$ cat src/rtl/uart_pkg.sv
// rtl/uart_pkg.sv - shared register offsets, STATUS bit positions and FSM states for mmio_uart_tx
package uart_pkg;

  localparam logic [1:0] REG_TXDATA = 2'd0;
  localparam logic [1:0] REG_STATUS = 2'd1;
  localparam logic [1:0] REG_CTRL   = 2'd2;

  localparam int STAT_FULL     = 0;
  localparam int STAT_EMPTY    = 1;
  localparam int STAT_BUSY     = 2;
  localparam int STAT_OVERFLOW = 3;
  localparam int STAT_ODD      = 4;

  typedef enum logic [2:0] {
    IDLE   = 3'd0,
    START  = 3'd1,
    DATA   = 3'd2,
    STOP   = 3'd3,
    PARITY = 3'd4
  } txState_t;

endpackage

$ cat src/rtl/sync_fifo.sv
// rtl/sync_fifo.sv - synchronous FIFO with extra-MSB pointers, asynchronous active-high reset
module sync_fifo #(
  parameter int WIDTH = 8,
  parameter int DEPTH = 8
) (
  input  logic             clock,
  input  logic             reset,
  input  logic             push,
  input  logic [WIDTH-1:0] pushData,
  input  logic             pop,
  output logic [WIDTH-1:0] popData,
  output logic             full,
  output logic             empty
);

  localparam int AW = $clog2(DEPTH);

  logic [WIDTH-1:0] mem [DEPTH];
  logic [AW:0]      wrPtr;
  logic [AW:0]      rdPtr;

  assign full    = (wrPtr[AW] != rdPtr[AW]) && (wrPtr[AW-1:0] == rdPtr[AW-1:0]);
  assign empty   = (wrPtr == rdPtr);
  assign popData = mem[rdPtr[AW-1:0]];

  always_ff @(posedge clock or posedge reset) begin
    if (reset) begin
      wrPtr <= '0;
      rdPtr <= '0;
    end else begin
      if (push && !full)
        wrPtr <= wrPtr + 1'b1;
      if (pop && !empty)
        rdPtr <= rdPtr + 1'b1;
    end
  end

  // Storage needs no reset: pointers alone define what is valid.
  always_ff @(posedge clock) begin
    if (push && !full)
      mem[wrPtr[AW-1:0]] <= pushData;
  end

endmodule

$ cat src/rtl/mmio_uart_tx.sv
// rtl/mmio_uart_tx.sv - memory-mapped 8N1 UART transmitter with byte FIFO and STATUS polling
// Optional parity stage (even by default, odd via CTRL bit1) is built when UART_TX_PARITY_EN is defined.
module mmio_uart_tx
  import uart_pkg::*;
#(
  parameter int CLK_DIV    = 434,
  parameter int FIFO_DEPTH = 8
) (
  input  logic        clock,
  input  logic        reset,
  input  logic        sel,
  input  logic        memWrite,
  input  logic        memRead,
  input  logic [3:0]  address,
  input  logic [31:0] writeData,
  output logic [31:0] readData,
  output logic        tx,
  output logic        irq
);

  localparam int BAUD_W = $clog2(CLK_DIV);

  txState_t          state;
  txState_t          stateNext;
  logic [BAUD_W-1:0] baudCnt;
  logic [2:0]        bitIdx;
  logic [7:0]        shiftReg;
  logic              overflow;
  logic              oddParity;
  logic              txNext;
  logic              pop;
  logic              full;
  logic              empty;
  logic [7:0]        popData;
  logic              baudLast;
  logic              busy;
  logic              txDataWr;
  logic              ctrlWr;
  logic              push;
  logic              unusedBits;

  assign txDataWr   = sel && memWrite && (address[3:2] == REG_TXDATA);
  assign ctrlWr     = sel && memWrite && (address[3:2] == REG_CTRL);
  assign push       = txDataWr && !full;
  assign baudLast   = (baudCnt == BAUD_W'(CLK_DIV - 1));
  assign busy       = (state != IDLE);
  assign unusedBits = ^{writeData[31:8], writeData[1], address[1:0]};

  sync_fifo #(.WIDTH(8), .DEPTH(FIFO_DEPTH)) txFifo (
    .clock    (clock),
    .reset    (reset),
    .push     (push),
    .pushData (writeData[7:0]),
    .pop      (pop),
    .popData  (popData),
    .full     (full),
    .empty    (empty)
  );

  // A dropped store outranks a same-cycle clear so no loss goes unreported.
  always_ff @(posedge clock or posedge reset) begin
    if (reset)
      overflow <= 1'b0;
    else if (txDataWr && full)
      overflow <= 1'b1;
    else if (ctrlWr && writeData[0])
      overflow <= 1'b0;
  end

`ifdef UART_TX_PARITY_EN
  logic parityBit;

  always_ff @(posedge clock or posedge reset) begin
    if (reset) begin
      oddParity <= 1'b0;
      parityBit <= 1'b0;
    end else begin
      if (ctrlWr)
        oddParity <= writeData[1];
      if (pop)
        parityBit <= (^popData) ^ oddParity;
    end
  end
`else
  assign oddParity = 1'b0;
`endif

  always_ff @(posedge clock or posedge reset) begin
    if (reset)
      state <= IDLE;
    else
      state <= stateNext;
  end

  always_comb begin
    stateNext = state;
    case (state)
      IDLE:   if (!empty) stateNext = START;
      START:  if (baudLast) stateNext = DATA;
`ifdef UART_TX_PARITY_EN
      DATA:   if (baudLast && bitIdx == 3'd7) stateNext = PARITY;
      PARITY: if (baudLast) stateNext = STOP;
`else
      DATA:   if (baudLast && bitIdx == 3'd7) stateNext = STOP;
`endif
      STOP:   if (baudLast) stateNext = IDLE;
      default: stateNext = IDLE;
    endcase
  end

  always_comb begin
    pop    = (state == IDLE) && !empty;
    txNext = 1'b1;
    case (state)
      START:  txNext = 1'b0;
      DATA:   txNext = shiftReg[0];
`ifdef UART_TX_PARITY_EN
      PARITY: txNext = parityBit;
`endif
      default: txNext = 1'b1;
    endcase
  end

  // tx and irq are registered from the current state, hence one clock behind it.
  always_ff @(posedge clock or posedge reset) begin
    if (reset) begin
      tx       <= 1'b1;
      irq      <= 1'b1;
      baudCnt  <= '0;
      bitIdx   <= '0;
      shiftReg <= '0;
    end else begin
      tx  <= txNext;
      irq <= empty && (state == IDLE);
      if (pop) begin
        shiftReg <= popData;
        baudCnt  <= '0;
        bitIdx   <= '0;
      end else if (state != IDLE) begin
        baudCnt <= baudLast ? '0 : baudCnt + 1'b1;
        if (state == DATA && baudLast) begin
          shiftReg <= {1'b0, shiftReg[7:1]};
          bitIdx   <= bitIdx + 1'b1;
        end
      end
    end
  end

  always_comb begin
    readData = '0;
    if (sel && memRead && address[3:2] == REG_STATUS) begin
      readData[STAT_FULL]     = full;
      readData[STAT_EMPTY]    = empty;
      readData[STAT_BUSY]     = busy;
      readData[STAT_OVERFLOW] = overflow;
      readData[STAT_ODD]      = oddParity;
    end
  end

endmodule

$ cat config.mk
export PLATFORM = asap7
export DESIGN_NAME = mmio_uart_tx
export DESIGN_NICKNAME = d
export VERILOG_FILES = /design/src/rtl/uart_pkg.sv /design/src/rtl/sync_fifo.sv /design/src/rtl/mmio_uart_tx.sv
export SDC_FILE = /design/constraint.sdc
export NUM_CORES = 1
export LEC_CHECK = 0
export ABC_AREA = 1
export BUFFER_PORTS_ARGS = -buffer_cell BUFx4_ASAP7_75t_R
export CAP_MARGIN = 40
export CELL_PAD_IN_SITES_DETAIL_PLACEMENT = 1
export CELL_PAD_IN_SITES_GLOBAL_PLACEMENT = 1
export CORE_UTILIZATION = 48
export CORNER = BC
export CTS_BUF_LIST = BUFx4_ASAP7_75t_R BUFx8_ASAP7_75t_R
export DETAILED_ROUTE_END_ITERATION = 8
export GPL_TIMING_DRIVEN = 0
export HOLD_SLACK_MARGIN = 8.0
export PLACE_DENSITY = 0.9
export SLEW_MARGIN = 10
export SYNTH_ARGS = -nofsm -noshare
export SYNTH_HDL_FRONTEND = slang
export SYNTH_SLANG_ARGS = --single-unit
$ cat constraint.sdc
# times in ps, capacitances in fF
create_clock -name clock -period 240 [get_ports clock]
set_input_delay 48 -clock clock [delete_from_list [all_inputs] [get_ports clock]]
set_output_delay 48 -clock clock [all_outputs]
set_load 2 [all_outputs]
==> flow_summary.yaml, run 1 <==
route:
  initialDrtViolationCount: 103
  drc: 0
  wirelength_um: 1800
  postRouteAntennaNets: 0
  avgRoutedWirePerCell_um: 2.09
  drt_first_pass_iters: 3
  via_count: 5760
  via_per_inst: 6.69
cells_and_area:
  num-nets-final: 799
  multi_input_area_sq_um: 45.1
  post_route_cells_drive_above_1_share: 0.221
  fill_cells: 1235
  area_delta_synth_final_pct: 11.5
  regArea_sq_um: 31.2
  diodes: 0
setup_path:
  worstRegToRegCells: 8
  critPathLaunch: "txFifo.rdPtr[1]"
  worst_ep_arrival_time_ps: 185
  startpoint_type: "flop"
  crit_path_end_kind: "output port"
  critPathMaxFanout: 4
  worstSetupPathType: "flop to output port"
  r2r_start: "txFifo.rdPtr[1]"
  r2r-end: "shiftReg[7]"
  reg2reg_slack_ps: 8
  required_ps: 192
  endpoint: "readData[0]"
logic_synthesis:
  synth_area_leaders: "DFFHQNx1, DFFASRHQNx1, OAI21x1, NAND2x1, NAND3x1"
  synth_most_common_cell: "INVx1"
  synth_top_cell_by_area: "DFFHQNx1"
  async_flop_share: 0.340
  ys_ff_latch: 97
  synth_top_area_frac: 0.219
  ys_top_cells_by_count: "INVx1, NAND2x1, DFFHQNx1, OAI21x1, BUFx2"
  synth_area_sq_um: 85.2
  syn-instance-count: 663
  ys_types: 31
  syn_avg_cell_area_sq_um: 0.129
  ys.flop_type: "DFFHQNx1"
  seq_area_frac_synth: 0.366
  yosysWarnings: 1
sta:
  clock.fmax_ghz: 4.29
  finalCritPeriodShare: 0.972
  setup_slack_ps: 6.79
  finalHoldWorstSlack_ps: 23.3
  slew_viol_final: 0
  clock_skew_ps: 3.92
  setup_viol: 0
  setup-tns-final_ps: 0
  slew_headroom: 0.638
  tightest_slew_ps: 116
  finalCriticalPeriod_ps: 233
  hold_viol_final: 0
floorplan:
  core_area_sq_um: 176
  start_util: 0.485
  dieArea_sq_um: 235
  ioPinCount: 75
  die_w_um: 15.3
  rows: 49
  fp.dieH_um: 15.3
status:
  status: "completed"
place:
  port_buffers: 12
  dp_slack_ps: -1.79
  gp_congestion: 0.581
  dp_hpwl_um: 1390
cts:
  cts_made_buffers: 9
  cts_root_buffer: "BUFx4"
  clk_pin_slew_ps: 21
  tritoncts: "done"
  cts.sinks: 97
  h-tree-depth: 3
  clockBufferDepth: 2
  clk_latency_ps: 50
power:
  peakVddDrop_mv: 5.23
  p_per_area_nw_per_um2: 21300
  p_leak_nw: 57.1
global_routing:
  grt_max_degree: 19
  grt_usage: 0.0967
  grt_pass1_wl_um: 2850
  grt-ovfl-total: 0
  grt_pass1_vias: 5704
min_path:
  hold_path_class: "input port to flop"
flow_run:
  max_cap_violations: 0
## through the flow
step           cell area (sq um)  power, mW   util  cells
2_1_floorplan               87.8       1.57      -    722
3_3_place_gp                91.9       1.64  0.523    832
3_5_place_dp                92.1       1.66  0.524    833
4_1_cts                     94.4       2.02  0.537    856
5_1_grt                     95.0       2.09  0.541    861
6_report                    95.0       2.03  0.541    861
## worst min path at each step
| stage | start | endpoint | slack (ps) | cells past startpoint |
|---|---|---|---|---|
| 2_1_floorplan | overflow | overflow | 37 | 1 |
| 3_3_place_gp | overflow | overflow | 39 | 1 |
| 3_5_place_dp | overflow | overflow | 39 | 1 |
| 4_1_cts | writeData[1] | txFifo.mem[0][1] | 22 | 3 |
| 5_1_grt | writeData[6] | txFifo.mem[2][6] | 22 | 3 |
| 6_report | writeData[1] | txFifo.mem[0][1] | 23 | 3 |
## critical path, cell delays in order, from the launching register on
cell and delay [ps]:
DFFASRHQNx1 52, XNOR2x1 25, NAND2x2 10, NOR2x2 11, AND3x1 22, BUFx4f 15
## sequential cells by signal, summed over array words and instances (netlist names)
| register | count |
|---|---|
| baudCnt | 9 |
| bitIdx | 3 |
| irq | 1 |
| overflow | 1 |
| shiftReg | 8 |
| state | 2 |
| tx | 1 |
| txFifo.mem | 64 |
| txFifo.rdPtr | 4 |
| txFifo.wrPtr | 4 |
## cell families (layout without fill, tap and decap cells)
kind of cell	after synthesis	after routing	share of synthesized area
other	2	61	0.00103
AND/OR/NAND/NOR	221	221	0.271
AO/OA/AOI/OAI	177	177	0.232
buffers and inverters	153	194	0.105
flip-flops	97	97	0.366
XOR/XNOR	13	13	0.0248
## repair_timing
| item | in CTS | in global routing |
|---|---|---|
| pin swaps | 2 | 7 |
| hold buffers | 0 | 0 |
| setup endpoints to repair | 2 | 29 |
| setup buffers | 7 | 6 |
| hold endpoints to repair | 0 | 0 |
| resized for setup | 1 | 5 |
## report_power, final
group / internal, mW / total (mW) / switching (mW)
Combinational: 0.290 / 0.773 / 0.483
Sequential: 0.796 / 0.904 / 0.108
Clock: 0.138 / 0.350 / 0.212
## metal layers
layer	GRT usage	part of all wire	wire, um
M2	0.210	0.36	655
M3	0.212	0.55	983
M4	0.0221	0.071	128
M5	0.0222	0.020	36
M6	0	0	0
M7	0	0	0
## area by class of cell
cell class,count,share of cell area
flip-flops and latches,97,0.328
multi-input cells,411,0.474
repair buffers,26,0.0285
plain buffers,64,0.0528
inverters,88,0.0408
clock buffers,12,0.0137
tie cells,61,0.0281
clock inverters,4,0.00353
well taps,98,0.0301
## cell usage in the layout (no fill, tap or decap), types with 4 or more instances in the layout
cell         synthesis  layout
INVx1               87      86
NAND2x1             70      69
DFFHQNx1            64      64
OAI21x1             63      63
BUFx2               57      56
NOR2x1              53      53
NAND3x1             37      37
AOI21x1             35      35
DFFASRHQNx1         33      33
TIEHIx1              1      33
OA21x2              32      32
AND3x1              32      32
AO21x1              30      30
TIELOx1              1      28
BUFx4                0      21
OAI22x1             16      16
BUFx3                3      14
AND2x2               9       9
XOR2x2               8       8
NOR3x1               8       8
BUFx6f               3       5
NAND2x2              3       4
NOR2x2               4       4
BUFx4f               2       4
Power figures use the tool's default switching activity.
==> run 2, diff against run 1 <==
Settings changed: CORE_UTILIZATION 48 to 52, PLACE_DENSITY 0.9 to 0.95, RECOVER_POWER from default to 25.
Clock period 240 ps to 294 ps, I/O delays scaled along.
==> run 2 against run 1 <==
Compared with the run above:
- non-clock buffer count is 12 lower
- clock power is 18% lower
- register-to-register slack better by 44 ps
- global-route usage is 1.0 points higher
- total power is 19% lower
- clock skew is 0.26 ps higher
==> flow_summary.yaml, run 2 (synthesized netlist as in run 1, its figures left out) <==
cts:
  clk_latency_ps: 51
  cts_hold_buf: 0
  h-tree-depth: 3
  cts_made_buffers: 9
  ctsResizeCount: 0
  clockBufferDepth: 2
  cts.sinks: 97
  tritoncts: "done"
  postCtsSetupBuffers: 0
  cts_root_buffer: "BUFx4"
  clk_pin_slew_ps: 23
sta:
  clock_skew_ps: 4.18
  clock.fmax_ghz: 3.83
  finalCritPeriodShare: 0.887
  tightest_slew_ps: 109
  finalHoldWorstSlack_ps: 32.8
  setup_viol: 0
  slew_headroom: 0.658
  finalCriticalPeriod_ps: 261
  setup-tns-final_ps: 0
  slew_viol_final: 0
  hold_viol_final: 0
  rsz0062_at_grt: "no"
place:
  port_buffers: 12
  gp_congestion: 0.593
  dp_hpwl_um: 1430
  dpl_cell_area_sq_um: 92.0
cells_and_area:
  fill_cells: 1203
  multi_input_area_sq_um: 45.0
  diodes: 0
  post_route_cells_drive_above_1_share: 0.206
  final_common_cell: "INVx1"
  num-nets-final: 787
  design_area_sq_um: 93.5
  largest_reg_flops: 64
  area_delta_synth_final_pct: 9.68
  regArea_sq_um: 31.2
  final_cell_mix: "INVx1, NAND2x1, DFFHQNx1"
floorplan:
  start_util: 0.527
  die_w_um: 14.8
  ioPinCount: 75
  core_area_sq_um: 162
  dieArea_sq_um: 219
  fp.dieH_um: 14.8
  rows: 47
min_path:
  hold_path_class: "input port to flop"
setup_path:
  reg2reg_slack_ps: 53
  worstSetupPathType: "flop to output port"
  r2r_start: "txFifo.rdPtr[1]"
  worst_ep_arrival_time_ps: 202
  critPathMaxFanout: 7
  critPathLaunch: "txFifo.wrPtr[1]"
  endpoint: "readData[0]"
  startpoint_type: "flop"
  r2r-end: "shiftReg[4]"
  worstRegToRegCells: 9
  crit_path_end_kind: "output port"
  required_ps: 235
power:
  p_leak_nw: 55.3
  p_per_area_nw_per_um2: 17500
  peakVddDrop_mv: 4.17
global_routing:
  grt_max_degree: 18
  grt_usage: 0.107
  grt_pass1_wl_um: 2900
  grt_pass1_vias: 5714
  grt-ovfl-total: 0
route:
  postRouteAntennaNets: 0
  drt_first_pass_iters: 4
  via_per_inst: 6.85
  wirelength_um: 1830
  via_count: 5790
  initialDrtViolationCount: 133
  drc: 0
  avgRoutedWirePerCell_um: 2.16
status:
  status: "completed"
flow_run:
  max_cap_violations: 0
## run 2: cell types whose count changed in the layout (fill, tap and decap cells not counted), sizes merged
cell,before,now
INV,92,93
BUF,102,89
## run 2: per-stage QoR
step / power, mW / std cells / setup slack, ps / utilization
floorplan: 1.28 / 722 / 80.8 / -
global placement: 1.34 / 828 / 45.5 / 0.567
detailed placement: 1.36 / 829 / 38.8 / 0.569
CTS: 1.63 / 845 / 32.0 / 0.579
global route: 1.68 / 845 / 23.5 / 0.578
finish: 1.63 / 845 / 33.2 / 0.578
## run 2: final cells by class
cell class                      count  share of cell area
Multi-Input combinational cell    411               0.482
Sequential cell                    97               0.333
Buffer                             65              0.0544
Inverter                           88              0.0413
Tap cell                           94              0.0293
Tie cell                           61              0.0285
Timing Repair Buffer               13              0.0139
Clock buffer                       11              0.0136
Clock inverter                      5             0.00390
## run 2: how the worst min path moves through the flow
stage	startpoint	endpoint	slack [ps]	cells past startpoint
after CTS	writeData[6]	txFifo.mem[0][6]	32	3
after detailed placement	overflow	overflow	40	1
after global placement	overflow	overflow	39	1
after floorplan	overflow	overflow	37	1
after global routing	writeData[6]	txFifo.mem[0][6]	32	3
final	writeData[6]	txFifo.mem[0][6]	33	3
## run 2: report_power, final
part           internal, mW  total (mW)  leakage (nW)  switching (mW)
registers             0.650       0.738          12.7          0.0882
clock network         0.113       0.287          1.23           0.175
logic                 0.214       0.608          41.3           0.394
total                 0.976        1.63          55.3           0.657
## run 2: critical path, stage by stage, from the launching register on
cell and delay [ps]:
DFFASRHQNx1 45, BUFx6f 17, XNOR2x1 20, NAND2x1 13
NOR2x2 15, AND3x1 21, BUFx4 19
## run 2: routing by layer
| metal | GRT usage | up-vias | part of all wire | wire length, um |
|---|---|---|---|---|
| M1 | - | 2219 | - | - |
| M2 | 0.229 | 3211 | 0.34 | 624 |
| M3 | 0.237 | 298 | 0.54 | 996 |
| M4 | 0.0205 | 62 | 0.083 | 151 |
| M5 | 0.0300 | 0 | 0.031 | 56 |
| M6 | 0 | 0 | 0 | 0 |
| M7 | 0 | - | 0 | 0 |
==> run 3, diff against run 2 <==
Settings changed: MAX_ROUTING_LAYER from default to M5.
==> run 3 against run 2 <==
Compared with the run above:
- wire length grew 0.22%
- register-to-register slack about the same
- clock power barely moved
- count of clock-buffer cells in the layout is the same
- critical path type unchanged
- largest power group unchanged
==> flow_summary.yaml, run 3 (synthesized netlist as in run 1, its figures left out) <==
cells_and_area:
  final_cell_mix: "INVx1, NAND2x1, DFFHQNx1"
  final_common_cell: "INVx1"
  largest_reg_flops: 64
  diodes: 0
  post_route_cells_drive_above_1_share: 0.206
  area_delta_synth_final_pct: 9.68
  regArea_sq_um: 31.2
  num-nets-final: 787
  multi_input_area_sq_um: 45.0
  fill_cells: 1203
cts:
  tritoncts: "done"
  clockBufferDepth: 2
  ctsResizeCount: 0
  postCtsSetupBuffers: 0
  cts_made_buffers: 9
  cts_root_buffer: "BUFx4"
  clk_latency_ps: 50
  cts.sinks: 97
  clk_pin_slew_ps: 22
  h-tree-depth: 3
  cts_hold_buf: 0
status:
  status: "completed"
power:
  p_sw_uw: 657
  p_int_uw: 976
  clkPwrFrac: 0.175
  p_per_area_nw_per_um2: 17500
  p_sw_frac: 0.402
  total_power_mw: 1.63
  pwr-share-comb: 0.373
  peakVddDrop_mv: 4.16
  p_leak_nw: 55.3
  p_seq_frac: 0.452
global_routing:
  grt_pass1_vias: 5709
  grt_max_degree: 18
  grt-ovfl-total: 0
  grt_pass1_wl_um: 2900
  grt_usage: 0.139
min_path:
  hold_path_class: "input port to flop"
route:
  drt_first_pass_iters: 3
  avgRoutedWirePerCell_um: 2.17
  drc: 0
  initialDrtViolationCount: 154
  postRouteAntennaNets: 0
  via_per_inst: 6.93
  wirelength_um: 1830
  via_count: 5858
sta:
  finalCritPeriodShare: 0.886
  tightest_slew_ps: 109
  setup_viol: 0
  slew_viol_final: 0
  hold_viol_final: 0
  setup_slack_ps: 33.4
  slew_headroom: 0.661
  finalHoldWorstSlack_ps: 33.6
  clock_skew_ps: 3.78
  finalCriticalPeriod_ps: 261
  rsz0062_at_grt: "no"
  setup-tns-final_ps: 0
  clock.fmax_ghz: 3.84
setup_path:
  required_ps: 235
  critPathMaxStageDelay_ps: 45
  critPathBufInv: 2
  worstPathCellList: "BUFx6f -> XNOR2x1 -> NAND2x1 -> NOR2x2 -> AND3x1 -> BUFx4"
  worstSetupPathType: "flop to output port"
  critPathMaxFanout: 7
  worst_ep_arrival_time_ps: 202
  cp_slowest_cell: "DFFASRHQNx1"
  startpoint_type: "flop"
  critPathTopFamily: "simple AND/OR/NAND/NOR gates"
  crit_path_end_kind: "output port"
floorplan:
  start_util: 0.527
  ioPinCount: 75
  die_w_um: 14.8
  core_area_sq_um: 162
  rows: 47
  fp.dieH_um: 14.8
  dieArea_sq_um: 219
flow_run:
  max_cap_violations: 0
place:
  dp_slack_ps: 38.7
  dp_hpwl_um: 1430
  port_buffers: 12
  gp_congestion: 0.630
[run 3: final cells by class]
type / count / share of cell area
inverter: 88 / 0.0413
clock inverter: 5 / 0.00390
timing repair buffer: 13 / 0.0139
clock buffer: 11 / 0.0136
tap: 94 / 0.0293
sequential: 97 / 0.333
tie: 61 / 0.0285
buffer: 65 / 0.0544
multi-input combinational: 411 / 0.482
[run 3: routing by layer]
layer | vias to the layer above | track usage | routed length (um)
M1 | 2218 | - | -
M3 | 290 | 0.238 | 993
M4 | 46 | 0.0179 | 133
M2 | 3304 | 0.231 | 656
M7 | - | - | 0
M6 | 0 | - | 0
M5 | 0 | 0.0282 | 49
[run 3: tightest hold or removal path: cells and delay by family]
family	cells	cell delay, ps
and+or+nand+nor	2	20
buffers and inverters	1	18
[run 3: metrics by stage]
step | utilization | std cells | area (sq um)
after floorplan | - | 722 | 87.8
after global placement | 0.567 | 828 | 91.8
after detailed placement | 0.569 | 829 | 92.0
after CTS | 0.579 | 845 | 93.6
after global routing | 0.578 | 845 | 93.5
final | 0.578 | 845 | 93.5
[run 3: final timing paths]
kind / end / cells after the start / from / slack, ps
setup / recovery: readData[0] / 6 / txFifo.wrPtr[1] / 33
hold / removal: txFifo.mem[0][6] / 3 / writeData[6] / 34
setup reg to reg: shiftReg[2] / 9 / txFifo.rdPtr[1] / 52
hold reg to reg: overflow / 1 / overflow / 40
max in group asynchronous: baudCnt[2] / 3 / reset / 186
min in group asynchronous: bitIdx[1] / 2 / reset / 37
[run 3: power groups by stage]
stage | Sequential, mW | Combinational [mW] | Clock (mW)
2_1_floorplan | 0.743 | 0.539 | 0
3_3_place_gp | 0.753 | 0.587 | 0
3_5_place_dp | 0.758 | 0.605 | 0
4_1_cts | 0.739 | 0.608 | 0.289
5_1_grt | 0.744 | 0.636 | 0.301
6_report | 0.738 | 0.609 | 0.287
